===== src/rtl/fpmul_arbiter_pkg.sv =====
// Shared types and constants for the two-requester FP32 multiply arbiter.
package fpmul_arbiter_pkg;

  localparam int unsigned FP_W   = 32;
  localparam int unsigned FLAG_W = 5;
  localparam int unsigned CNT_W  = 16;

  // Bit positions inside the {inf, nan, zero, overflow, underflow} flag vector
  localparam int unsigned INF  = 4;
  localparam int unsigned NAN  = 3;
  localparam int unsigned ZERO = 2;
  localparam int unsigned OVF  = 1;
  localparam int unsigned UNF  = 0;

  localparam logic [7:0] EXP_MAX = 8'd255;
  localparam logic [7:0] BIAS    = 8'd127;

  typedef enum logic [1:0] {
    IDLE = 2'd0,
    EXEC = 2'd1,
    RESP = 2'd2
  } state_e;

  typedef struct packed {
    logic [FP_W-1:0] x;
    logic [FP_W-1:0] y;
  } operands_t;

  typedef struct packed {
    logic [FP_W-1:0]   result;
    logic [FLAG_W-1:0] flags;
  } product_t;

endpackage


===== src/rtl/fpmul_arbiter_mul.sv =====
// Combinational FP32 multiply: truncating, denormals read as zero,
// special-case precedence zero > nan > inf > underflow > overflow.
module fp32_mul_core
  import fpmul_arbiter_pkg::*;
(
  input  logic [FP_W-1:0]   x_i,
  input  logic [FP_W-1:0]   y_i,
  output logic [FP_W-1:0]   result_o,
  output logic [FLAG_W-1:0] flags_o
);

  logic        sign_c;
  logic [7:0]  ex_c, ey_c;
  logic [22:0] mx_c, my_c;
  logic        x_zero_c, y_zero_c, x_nan_c, y_nan_c, x_inf_c, y_inf_c;
  logic [47:0] prod_c;
  logic [9:0]  exp_c;
  logic [22:0] man_c;
  logic        under_c, over_c;
  logic        unused_prod_lsb;

  assign sign_c = x_i[31] ^ y_i[31];
  assign ex_c   = x_i[30:23];
  assign ey_c   = y_i[30:23];
  assign mx_c   = x_i[22:0];
  assign my_c   = y_i[22:0];

  assign x_zero_c = (ex_c == 8'd0);
  assign y_zero_c = (ey_c == 8'd0);
  assign x_nan_c  = (ex_c == EXP_MAX) && (mx_c != 23'd0);
  assign y_nan_c  = (ey_c == EXP_MAX) && (my_c != 23'd0);
  assign x_inf_c  = (ex_c == EXP_MAX) && (mx_c == 23'd0);
  assign y_inf_c  = (ey_c == EXP_MAX) && (my_c == 23'd0);

  assign prod_c = {24'd0, 1'b1, mx_c} * {24'd0, 1'b1, my_c};

  // Product of two [1,2) mantissas lies in [1,4); bit 47 means renormalise by one
  assign man_c = prod_c[47] ? prod_c[46:24] : prod_c[45:23];
  assign exp_c = {2'b00, ex_c} + {2'b00, ey_c} + {9'd0, prod_c[47]} - {2'b00, BIAS};

  // Biased exponent range is -125..382, so bit 9 is a reliable sign bit
  assign under_c = exp_c[9] || (exp_c == 10'd0);
  assign over_c  = !exp_c[9] && (exp_c >= 10'(EXP_MAX));

  assign unused_prod_lsb = ^prod_c[22:0];

  always_comb begin
    result_o = '0;
    flags_o  = '0;
    if (x_zero_c || y_zero_c) begin
      result_o      = {sign_c, 31'd0};
      flags_o[ZERO] = 1'b1;
    end else if (x_nan_c || y_nan_c) begin
      result_o     = {sign_c, EXP_MAX, 23'd0};
      flags_o[NAN] = 1'b1;
    end else if (x_inf_c || y_inf_c) begin
      result_o     = {sign_c, EXP_MAX, 23'd0};
      flags_o[INF] = 1'b1;
    end else if (under_c) begin
      result_o     = {sign_c, 31'd0};
      flags_o[UNF] = 1'b1;
    end else if (over_c) begin
      result_o     = {sign_c, EXP_MAX, 23'd0};
      flags_o[OVF] = 1'b1;
    end else begin
      result_o = {sign_c, exp_c[7:0], man_c};
    end
  end

endmodule


===== src/rtl/fpmul_arbiter.sv =====
// Round-robin arbiter sharing one FP32 multiplier between two requesters;
// one operation in flight, accept -> EXEC -> RESP with response backpressure.
module fpmul_arbiter
  import fpmul_arbiter_pkg::*;
(
  input  logic              clk,
  input  logic              reset_n,
  input  logic [1:0]        req_valid,
  output logic [1:0]        req_ready,
  input  logic [FP_W-1:0]   req_x0,
  input  logic [FP_W-1:0]   req_y0,
  input  logic [FP_W-1:0]   req_x1,
  input  logic [FP_W-1:0]   req_y1,
  output logic [1:0]        resp_valid,
  input  logic [1:0]        resp_ready,
  output logic [FP_W-1:0]   resp_result,
  output logic [FLAG_W-1:0] resp_flags,
  output logic              busy,
  output logic [CNT_W-1:0]  flag_count
);

  state_e             state_q, state_d;
  logic               ptr_q, ptr_d;
  logic               owner_q;
  operands_t          ops_q;
  product_t           prod_q;
  logic [CNT_W-1:0]   flag_count_q, flag_count_d;
  logic               grant_c, accept_c, resp_done_c;
  logic [FP_W-1:0]    core_res_c;
  logic [FLAG_W-1:0]  core_flags_c;

  // A lone requester wins outright; on contention the pointer decides
  assign grant_c     = (req_valid == 2'b11) ? ptr_q : req_valid[1];
  assign accept_c    = reset_n && (state_q == IDLE) && req_valid[grant_c];
  assign resp_done_c = (state_q == RESP) && resp_ready[owner_q];

  fp32_mul_core u_mul (
    .x_i      (ops_q.x),
    .y_i      (ops_q.y),
    .result_o (core_res_c),
    .flags_o  (core_flags_c)
  );

  always_ff @(posedge clk or negedge reset_n) begin
    if (!reset_n) state_q <= IDLE;
    else          state_q <= state_d;
  end

  always_comb begin
    state_d = state_q;
    case (state_q)
      IDLE:    if (accept_c) state_d = EXEC;
      EXEC:    state_d = RESP;
      RESP:    if (resp_done_c) state_d = IDLE;
      default: state_d = IDLE;
    endcase
  end

  always_comb begin
    req_ready  = 2'b00;
    resp_valid = 2'b00;
    busy       = (state_q != IDLE);
    if (accept_c)          req_ready  = grant_c ? 2'b10 : 2'b01;
    if (state_q == RESP)   resp_valid = owner_q ? 2'b10 : 2'b01;
  end

  always_comb begin
    ptr_d        = ptr_q;
    flag_count_d = flag_count_q;
    if (accept_c) ptr_d = ~ptr_q;
    if (resp_done_c && (prod_q.flags != '0) && (flag_count_q != '1))
      flag_count_d = flag_count_q + CNT_W'(1);
  end

  // Operand capture on accept, product capture at the end of EXEC
  always_ff @(posedge clk or negedge reset_n) begin
    if (!reset_n) begin
      ptr_q        <= 1'b0;
      owner_q      <= 1'b0;
      ops_q        <= '0;
      prod_q       <= '0;
      flag_count_q <= '0;
    end else begin
      ptr_q        <= ptr_d;
      flag_count_q <= flag_count_d;
      if (accept_c) begin
        owner_q <= grant_c;
        ops_q   <= grant_c ? operands_t'({req_x1, req_y1}) : operands_t'({req_x0, req_y0});
      end
      if (state_q == EXEC) begin
        prod_q.result <= core_res_c;
        prod_q.flags  <= core_flags_c;
      end
    end
  end

  assign resp_result = prod_q.result;
  assign resp_flags  = prod_q.flags;
  assign flag_count  = flag_count_q;

endmodule


===== config.mk =====
export PLATFORM = asap7
export DESIGN_NAME = fpmul_arbiter
export DESIGN_NICKNAME = d
export VERILOG_FILES = /design/src/rtl/fpmul_arbiter_pkg.sv /design/src/rtl/fpmul_arbiter_mul.sv /design/src/rtl/fpmul_arbiter.sv
export SDC_FILE = /design/constraint.sdc
export NUM_CORES = 2
export LEC_CHECK = 0
export BUFFER_PORTS_ARGS = -buffer_cell BUFx2_ASAP7_75t_R
export CORE_UTILIZATION = 45
export CORNER = BC
export DETAILED_ROUTE_END_ITERATION = 7
export PLACE_DENSITY = 0.6
export SYNTH_ARGS = -nofsm -noshare
export SYNTH_HDL_FRONTEND = slang
export SYNTH_SLANG_ARGS = --single-unit

===== constraint.sdc =====
# times in ps, capacitances in fF
create_clock -name clk -period 2350 [get_ports clk]
set_clock_uncertainty 20 [all_clocks]
set_input_delay 235 -clock clk [delete_from_list [all_inputs] [get_ports clk]]
set_output_delay 235 -clock clk [all_outputs]
set_load 2 [all_outputs]

===== asap7_excerpts/config.mk =====
# From asap7/config.mk (excerpt)
# A value set with ?= is a default, which the design's own settings replace.
export DONT_USE_CELLS          = *x1p*_ASAP7* *xp*_ASAP7*
export DONT_USE_CELLS          += SDF* ICG*
export PLACE_DENSITY ?= 0.60
export MIN_ROUTING_LAYER       ?= M2
export MIN_CLK_ROUTING_LAYER   ?= M4
export MAX_ROUTING_LAYER       ?= M7

===== asap7_excerpts/tech.lef =====
# From asap7/lef/asap7_tech_1x_201209.lef (excerpt)
LAYER M2
  TYPE ROUTING ;
  DIRECTION HORIZONTAL ;
  WIDTH 0.018 ;
  PITCH 0.045 0.036 ;
END M2
LAYER M3
  TYPE ROUTING ;
  DIRECTION VERTICAL ;
  PITCH 0.036 ;
  WIDTH 0.018 ;
END M3
LAYER M4
  TYPE ROUTING ;
  DIRECTION HORIZONTAL ;
  PITCH 0.048 ;
  WIDTH 0.024 ;
END M4
LAYER M5
  TYPE ROUTING ;
  DIRECTION VERTICAL ;
  PITCH 0.048 ;
  WIDTH 0.024 ;
END M5
LAYER M6
  TYPE ROUTING ;
  DIRECTION HORIZONTAL ;
  PITCH 0.064 ;
  WIDTH 0.032 ;
END M6
LAYER M7
  TYPE ROUTING ;
  DIRECTION VERTICAL ;
  PITCH 0.064 ;
  WIDTH 0.032 ;
  TYPE ROUTING ;
  DIRECTION VERTICAL ;
END M7
# From asap7/lef/asap7sc7p5t_28_R_1x_220121a.lef (excerpt)
SITE asap7sc7p5t
  CLASS CORE ;
  SIZE 0.054 BY 0.270 ;
END asap7sc7p5t

===== asap7_excerpts/setRC.tcl =====
# From asap7/setRC.tcl (excerpt)
# kohm/um and fF/um, for estimates until the routed wires are extracted.
set_layer_rc -layer M2 -resistance 4.62311E-02 -capacitance 1.84542E-01
set_layer_rc -layer M3 -resistance 3.63251E-02 -capacitance 1.53955E-01
set_layer_rc -layer M4 -resistance 2.03083E-02 -capacitance 1.89434E-01
set_layer_rc -layer M5 -resistance 1.93005E-02 -capacitance 1.71593E-01
set_layer_rc -layer M6 -resistance 1.18619E-02 -capacitance 1.76146E-01
set_layer_rc -layer M7 -resistance 1.25311E-02 -capacitance 1.47030E-01
set_wire_rc -signal -resistance 3.23151E-02 -capacitance 1.73323E-01
set_wire_rc -clock -resistance 5.13971E-02 -capacitance 1.44549E-01

===== asap7_excerpts/cells.lib =====
/* Excerpt of the cell library that the flow read, with its values unchanged. It holds, for a
   selection of cell families, the type with the most total area after synthesis. Some cells of the
   worst setup path after synthesis are included. Some of that path's arcs have their delay table,
   in full. Where several tables fit an arc's edges, the slowest sets its delay; tables that set no
   delay on this path are left out. The other tables are samples, cut to their first index points.
   All files have the units and conditions of the first. Other cells, attributes and tables are
   omitted. */
/* asap7/lib/NLDM/asap7sc7p5t_INVBUF_RVT_FF_nldm_220122.lib.gz */
library (asap7sc7p5t_INVBUF_RVT_FF_nldm_211120) {
  delay_model : table_lookup;
  capacitive_load_unit (1,ff);
  leakage_power_unit : "1pW";
  time_unit : "1ps";
  voltage_unit : "1V";
  nom_temperature : 0;
  nom_voltage : 0.77;
  operating_conditions (PVT_0P77V_0C) {
    process : 1;
    temperature : 0;
    voltage : 0.77;
  }
  lu_table_template (delay_template_7x7_x1) {
    variable_1 : input_net_transition;
    variable_2 : total_output_net_capacitance;
  }
  cell (BUFx3_ASAP7_75t_R) {
    area : 0.08748;
    pin (Y) {
      direction : output;
      function : "A";
      timing () {
        related_pin : "A";
        timing_sense : positive_unate;
        timing_type : combinational;
        cell_rise (delay_template_7x7_x1) {
          index_1 ("5, 10, 20, 40, 80, 160, 320");
          index_2 ("1.44, 2.88, 5.76, 11.52, 23.04, 46.08, 92.16");
          values ( \
            "11.5991, 13.2707, 16.1685, 21.4832, 31.7658, 52.1587, 92.8633", \
            "13.1278, 14.7776, 17.6644, 22.9715, 33.2555, 53.6453, 94.3518", \
            "15.8255, 17.495, 20.3944, 25.6585, 35.9459, 56.3511, 97.0527", \
            "19.397, 21.1285, 24.0605, 29.4169, 39.6587, 60.0748, 100.767", \
            "24.01, 25.8579, 28.8689, 34.2457, 44.549, 64.9698, 105.804", \
            "29.7434, 31.8028, 35.0564, 40.4207, 50.6544, 71.1613, 111.883", \
            "36.184, 38.5544, 42.1955, 48.0169, 58.3653, 78.6883, 119.356" \
          );
        }
      }
    }
    pin (A) {
      direction : input;
      capacitance : 0.693513;
    }
  }
  cell (INVx1_ASAP7_75t_R) {
    area : 0.04374;
    pin (Y) {
      direction : output;
      function : "!A";
      timing () {
        related_pin : "A";
        timing_sense : negative_unate;
        timing_type : combinational;
        cell_fall (delay_template_7x7_x1) {
          index_1 ("5, 10, 20, 40, 80, 160, 320");
          index_2 ("0.72, 1.44, 2.88, 5.76, 11.52, 23.04, 46.08");
          values ( \
            "4.69356, 6.37879, 9.72935, 16.3992, 29.7051, 56.2699, 109.458", \
            "5.91043, 7.93671, 11.3697, 17.9746, 31.2557, 57.8164, 110.967", \
            "7.4414, 10.1602, 14.3589, 21.2492, 34.4354, 61.0358, 114.182", \
            "9.35102, 13.0167, 18.6943, 27.2499, 40.9069, 67.4718, 120.526", \
            "11.6061, 16.525, 24.021, 35.6269, 53.035, 80.1167, 133.667", \
            "14.0438, 20.6049, 30.6629, 45.8437, 69.4384, 104.651, 159.314", \
            "15.9662, 24.7547, 38.2493, 58.9832, 90.5531, 137.12, 207.424" \
          );
        }
      }
    }
    pin (A) {
      direction : input;
      capacitance : 0.683716;
    }
  }
}
/* asap7/lib/NLDM/asap7sc7p5t_OA_RVT_FF_nldm_211120.lib.gz */
library (asap7sc7p5t_OA_RVT_FF_nldm_211120) {
  lu_table_template (delay_template_7x7_x1) {
    variable_1 : input_net_transition;
    variable_2 : total_output_net_capacitance;
  }
  cell (OA211x2_ASAP7_75t_R) {
    area : 0.11664;
    pin (Y) {
      direction : output;
      function : "(A1 * B * C) + (A2 * B * C)";
      timing () {
        related_pin : "B";
        timing_sense : positive_unate;
        timing_type : combinational;
        when : "(A1 * A2 * C)";
        cell_fall (delay_template_7x7_x1) {
          index_1 ("5, 10, 20, 40, 80, 160, 320");
          index_2 ("1.44, 2.88, 5.76, 11.52, 23.04, 46.08, 92.16");
          values ( \
            "25.5709, 28.4498, 33.0229, 40.6906, 54.6497, 81.6411, 135.344", \
            "27.1545, 30.0301, 34.6137, 42.2793, 56.2518, 83.2508, 136.919", \
            "30.2822, 33.1619, 37.7473, 45.4664, 59.4371, 86.4662, 140.152", \
            "37.2423, 40.0897, 44.6696, 52.339, 66.1468, 93.1346, 146.809", \
            "48.6831, 51.7503, 56.5542, 64.3494, 78.3568, 105.297, 158.872", \
            "65.2794, 68.6959, 73.9071, 82.1731, 96.3258, 123.216, 176.919", \
            "90.0987, 93.9446, 99.7867, 108.586, 123.282, 150.49, 204.032" \
          );
        }
      }
    }
    pin (A1) {
      direction : input;
      capacitance : 0.541166;
    }
    pin (A2) {
      direction : input;
      capacitance : 0.570419;
    }
    pin (B) {
      direction : input;
      capacitance : 0.437017;
    }
    pin (C) {
      direction : input;
      capacitance : 0.447261;
    }
  }
}
/* asap7/lib/NLDM/asap7sc7p5t_SIMPLE_RVT_FF_nldm_211120.lib.gz */
library (asap7sc7p5t_SIMPLE_RVT_FF_nldm_250407) {
  power_lut_template (power_template_7x7) {
    variable_1 : input_transition_time;
    variable_2 : total_output_net_capacitance;
  }
  cell (FAx1_ASAP7_75t_R) {
    area : 0.20412;
    cell_leakage_power : 145.43;
    leakage_power () {
      value : 145.43;
    }
    pin (CON) {
      direction : output;
      function : "(!A * !B) + (!A * !CI) + (!B * !CI)";
      internal_power () {
        related_pin : "CI";
        rise_power (power_template_7x7) {
          index_1 ("5, 10");
          index_2 ("0.72, 1.44, 2.88");
          values ( \
            "0.563796, 0.567679, 0.570539", \
            "0.555499, 0.561588, 0.566847" \
          );
        }
      }
    }
    pin (SN) {
      direction : output;
      function : "(A * B * !CI) + (A * !B * CI) + (!A * B * CI) + (!A * !B * !CI)";
    }
    pin (A) {
      direction : input;
      capacitance : 2.04328;
    }
    pin (B) {
      direction : input;
      capacitance : 2.24198;
    }
    pin (CI) {
      direction : input;
      capacitance : 1.65129;
    }
  }
  cell (NOR2x1_ASAP7_75t_R) {
    area : 0.08748;
    cell_leakage_power : 45.8729;
    leakage_power () {
      value : 45.8729;
    }
    pin (Y) {
      direction : output;
      function : "(!A * !B)";
    }
    pin (A) {
      direction : input;
      capacitance : 1.08944;
    }
    pin (B) {
      direction : input;
      capacitance : 1.10419;
    }
  }
}
/* asap7/lib/NLDM/asap7sc7p5t_SEQ_RVT_FF_nldm_220123.lib */
library (asap7sc7p5t_SEQ_RVT_FF_nldm_220123) {
  power_lut_template (passive_power_template_7x1) {
    variable_1 : input_transition_time;
  }
  cell (DFFASRHQNx1_ASAP7_75t_R) {
    area : 0.37908;
    leakage_power () {
      value : 190.671;
    }
    pin (QN) {
      direction : output;
      function : "IQN";
    }
    pin (CLK) {
      direction : input;
      capacitance : 0.503152;
      internal_power () {
        when : "(!D * !RESETN * !SETN * !QN)";
        rise_power (passive_power_template_7x1) {
          index_1 ("5, 10, 20");
          values ( \
            "0.3345, 0.32966, 0.324972" \
          );
        }
      }
    }
    pin (D) {
      direction : input;
      capacitance : 0.623429;
    }
    pin (RESETN) {
      direction : input;
      capacitance : 0.802909;
    }
    pin (SETN) {
      direction : input;
      capacitance : 1.16446;
    }
    ff (IQN,IQNN) {
      clear : "!SETN";
      clocked_on : "CLK";
      next_state : "!D";
      preset : "!RESETN";
    }
  }
}

# Use of the excerpt's cells after synthesis

Cells by type:

| cell             | number | total area (sq um) |
|---|---|---|
| FAx1             | 472    | 96.345 |
| DFFASRHQNx1      | 121    | 45.869 |
| NOR2x1           | 490    | 42.865 |
| INVx1            | 916    | 40.066 |
| OA211x2          | 72     | 8.398 |
| BUFx3            | 3      | 0.262 |
| other types (40) | 1082   | 116.830 |
| total            | 3156   | 350.634 |

# Cell delays on the worst setup path before layout

OpenSTA, ideal clock, no wires.

Kind: flip-flop to flip-flop
Launch clock arrival: 0.0 ps

Arcs:

| cell            | timing arc | transitions  | slew at the input (ps) | load (fF) | cell delay (ps) | arrival at the output (ps) |
|---|---|---|---|---|---|---|
| DFFASRHQNx1     | CLK to QN  | rise to rise | 0.0                    | 1.33      | 38.4            | 38.4 |
| BUFx6f          | A to Y     | rise to rise | 17.7                   | 6.93      | 17.0            | 55.4 |
| BUFx2           | A to Y     | rise to rise | 10.5                   | 8.64      | 24.8            | 80.2 |
| BUFx2           | A to Y     | rise to rise | 28.4                   | 8.16      | 28.3            | 108.6 |
| BUFx2           | A to Y     | rise to rise | 27.3                   | 9.22      | 29.6            | 138.2 |
| NOR2x1          | A to Y     | rise to fall | 30.4                   | 2.04      | 16.9            | 155.0 |
| FAx1            | A to SN    | fall to fall | 19.3                   | 2.24      | 49.6            | 204.6 |
| FAx1            | B to CON   | fall to rise | 39.5                   | 1.64      | 30.0            | 234.7 |
| FAx1            | CON to SN  | rise to fall | 39.1                   | 0.68      | 13.5            | 248.2 |
| INVx1           | A to Y     | fall to rise | 24.0                   | 2.04      | 14.3            | 262.5 |
| FAx1            | A to SN    | rise to fall | 18.0                   | 2.04      | 46.8            | 309.3 |
| FAx1            | A to CON   | fall to rise | 39.6                   | 1.70      | 27.3            | 336.6 |
| [10 not listed] | --         | --           | --                     | --        | --              | -- |
| INVx1           | A to Y     | rise to fall | 16.6                   | 0.90      | 7.6             | 599.6 |
| AO211x2         | B to Y     | fall to fall | 8.8                    | 0.43      | 16.0            | 615.6 |
| OA211x2         | B to Y     | fall to fall | 5.2                    | 3.40      | 29.3            | 644.9 |
| OA21x2          | A1 to Y    | fall to fall | 16.1                   | 3.86      | 23.3            | 668.2 |
| OA211x2         | A1 to Y    | fall to fall | 14.1                   | 2.55      | 26.4            | 694.6 |
| BUFx6f          | A to Y     | fall to fall | 14.1                   | 7.47      | 17.1            | 711.7 |
| AO21x2          | A1 to Y    | fall to fall | 9.9                    | 4.11      | 23.1            | 734.8 |
| AOI21x1         | A2 to Y    | fall to rise | 14.7                   | 0.53      | 9.0             | 743.8 |
| AO221x1         | C to Y     | rise to rise | 11.1                   | 2.04      | 19.3            | 763.2 |
| BUFx3           | A to Y     | rise to rise | 17.3                   | 5.39      | 19.3            | 782.5 |
| AO221x1         | A2 to Y    | rise to rise | 14.1                   | 0.54      | 20.8            | 803.3 |
| AO221x1         | B2 to Y    | rise to rise | 9.1                    | 0.62      | 17.2            | 820.4 |

Data arrival time: 820.4 ps
Required time: 2315.1 ps
Setup slack: 1494.7 ps

==> reports/qor.txt <==
Iter 0 DRT Violations: 690
All-Layer GR Usage: 10.4%
cts hold-fix bufs: 0
GP Congestion: 0.583
IO Count: 192
largest net degree at the start of global routing: 103
critical path class: reg2reg
initial core utilization: 45.2%
max_cap viols: 0
Post-synth ARST share: 100%
Setup-failing EPs final: 0
Avg Synthesized Cell Area: 0.111 um^2
M4 wire len: 914 um
hold slack: 19.8 ps
worst endpoint required time: 2381 ps
Largest stage delay, worst path: 135 ps
post-synthesis sequential area ratio: 13.1%
global-route wire length before repair: 12000 um
Max Clk Rate: 987 MHz
Period minus WS final: 1014 ps
clock sink total: 121
CP endpoint kind: flip-flop
Worst-path clk slew: 11 ps
ratio of final minimum period to clock period: 43.1%
Area Growth Syn to Fin: 7.20%
synth unique cells: 46
CORE AREA: 775 um^2
final hold vios: 0
unrepaired setup endpoints after global routing: false
Setup crit start kind: flip-flop
number of detailed-route iterations in the first pass: 4
wire per inst: 2.07 um
htree depth: 4
Vias: 24.0k
GR Overflow Total: 0
Vias/cell: 6.64
post-CTS sizing: 0
Root Buffer: BUFx8
status: completed
row cnt: 103
Die Ht: 29.9 um
die span in x: 29.9 um
Main synth FF type: DFFASRHQNx1
Slew headroom: 26.2%
CTS tree: built
Fill cells: 4360
yosys warns: 1
clock latency on the worst-skew pair: 64 ps
crit path DAT: 1045 ps
max-slew violation count: 0
drt total wl: 7470 um
CTS Buffer Depth: 2
DP HPWL: 5950 um
slowest cell on the critical path: DFFASRHQNx1
Slew @ Worst Pin: 236 ps
vias in the first global route: 22.3k
ratio of cells with drive above 1 in the final layout: 24.4%
CP delay by family, top: adder cells
Worst Path Buf+Inv: 8
Setup Fix Bufs, Post-CTS: 0
Antenna Nets Post-Route: 0
FF+latch count, synth: 121
die area: 895 um^2
M2 wire length: 2930 um
cells after synthesis: 3156
CP max FO: 53
DRC: 0
ant diodes: 0
M3 WL post-DR: 3510 um
post-route setup TNS: 0 ps
IO buf count: 191
total CTS buffers: 17
Post-Syn Area: 351 um^2
Final nets: 3951
worst hold path class: reg2reg
-- logic make-up (layout without fill, tap and decap cells) --
group	Yosys count	after routing	synth area share, %
AO/OA/AOI/OAI	301	301	10.0
XOR/XNOR	203	203	9.30
adder cells (fa/ha/maj)	516	516	29.1
buffers and inverters	1103	1185	15.4
flip-flops	121	121	13.1
other	1	121	0.0125
AND/OR/NAND/NOR	911	911	23.1
-- path summary, 6_finish.rpt --
kind | depth (start not counted) | startpoint | endpoint | slack [ps]
max | 28 | ops_q[13] | resp_result[0] | 1336
min | 1 | ops_q[38] | ops_q[38] | 20
max reg2reg | 28 | ops_q[13] | resp_result[0] | 1336
min reg2reg | 1 | ops_q[38] | ops_q[38] | 20
max in group asynchronous | 2 | reset_n | ops_q[23] | 2033
min in group asynchronous | 1 | reset_n | resp_result[17] | 160
-- routing by layer --
metal  track usage [%]  share of wire [%]  vias up
M1                   -                  -     8394
M2                27.4                 39    14000
M3                19.5                 47     1464
M4                2.98                 12      126
M5                1.07                1.4        2
M6                   0              0.027        0
M7                   0                  0        -
-- layout make-up --
cell class | count | area, um^2 | area share (%)
Timing Repair Buffer | 236 | 17.9 | 4.77
Clock inverter | 14 | 2.78 | 0.741
Sequential cell | 121 | 45.9 | 12.2
Clock buffer | 18 | 5.48 | 1.46
Inverter | 917 | 40.1 | 10.7
Tap cell | 258 | 7.52 | 2.00
Tie cell | 121 | 5.29 | 1.41
Multi-Input combinational cell | 1931 | 251 | 66.7
-- worst reg2reg max path, delay by kind of cell, from the launching register on --
kind,cells,stage delay [ps]
AND/OR/NAND/NOR,6,166
adder cells (fa/ha/maj),7,280
buffers and inverters,8,148
AO/OA/AOI/OAI,6,210
XOR/XNOR,1,44
flip-flops,1,135
-- cell usage after synthesis (3+ instances only) --
master,n,area (um^2)
NAND2x1,110,9.62
AO21x1,36,3.15
AO22x1,16,2.10
NOR2x1,490,42.9
MAJx2,44,5.77
AND4x1,18,1.84
DFFASRHQNx1,121,45.9
AND3x1,19,1.66
AO32x1,13,1.52
INVx1,916,40.1
BUFx3,3,0.262
FAx1,472,96.3
OR4x1,23,2.35
XOR2x2,83,13.3
OR5x1,6,0.700
XNOR2x1,3,0.525
XNOR2x2,117,18.8
OR3x1,53,4.64
AND2x2,40,3.50
AOI21x1,77,8.98
BUFx2,180,13.1
OR2x2,141,12.3
AO221x1,13,1.90
AND5x1,6,0.700
OAI21x1,14,1.63
OA21x2,41,4.18
OA211x2,72,8.40
OAI22x1,4,0.583
-- flip-flops by register name, indices dropped and copies added (netlist names) --
register	count
ops_q	64
resp_result	32
flag_count	16
resp_flags	5
state_q	2
owner_q	1
ptr_q	1
-- stage by stage --
step	utilization (%)	instances	setup WS, ps	cell area, um^2
4_1_cts	48.5	3616	1351	376
5_1_grt	48.5	3616	1300	376
3_5_place_dp	47.4	3584	1363	368
6_report	48.5	3616	1336	376
2_1_floorplan	-	3276	1495	356
3_3_place_gp	47.4	3584	1367	368
-- cells in the final DEF (no fill, tap or decap), types with 13 or more instances in the layout --
cell,instances
XOR2x2,83
BUFx16f,16
MAJx2,44
BUFx3,45
OA21x2,41
AND3x1,19
NOR2x1,490
TIEHIx1,121
AND4x1,18
AOI21x1,77
DFFASRHQNx1,121
OR3x1,53
AO32x1,13
NAND2x1,109
AO21x1,35
XNOR2x2,117
INVx1,916
AO221x1,13
OR4x1,23
OAI21x1,14
OA211x2,72
OR2x2,141
BUFx2,190
AND2x2,40
FAx1,472
AO22x1,16
Power is left out: the tool's default activity adds up to more than one toggle a clock period on the data nets, which glitch-free logic cannot reach.
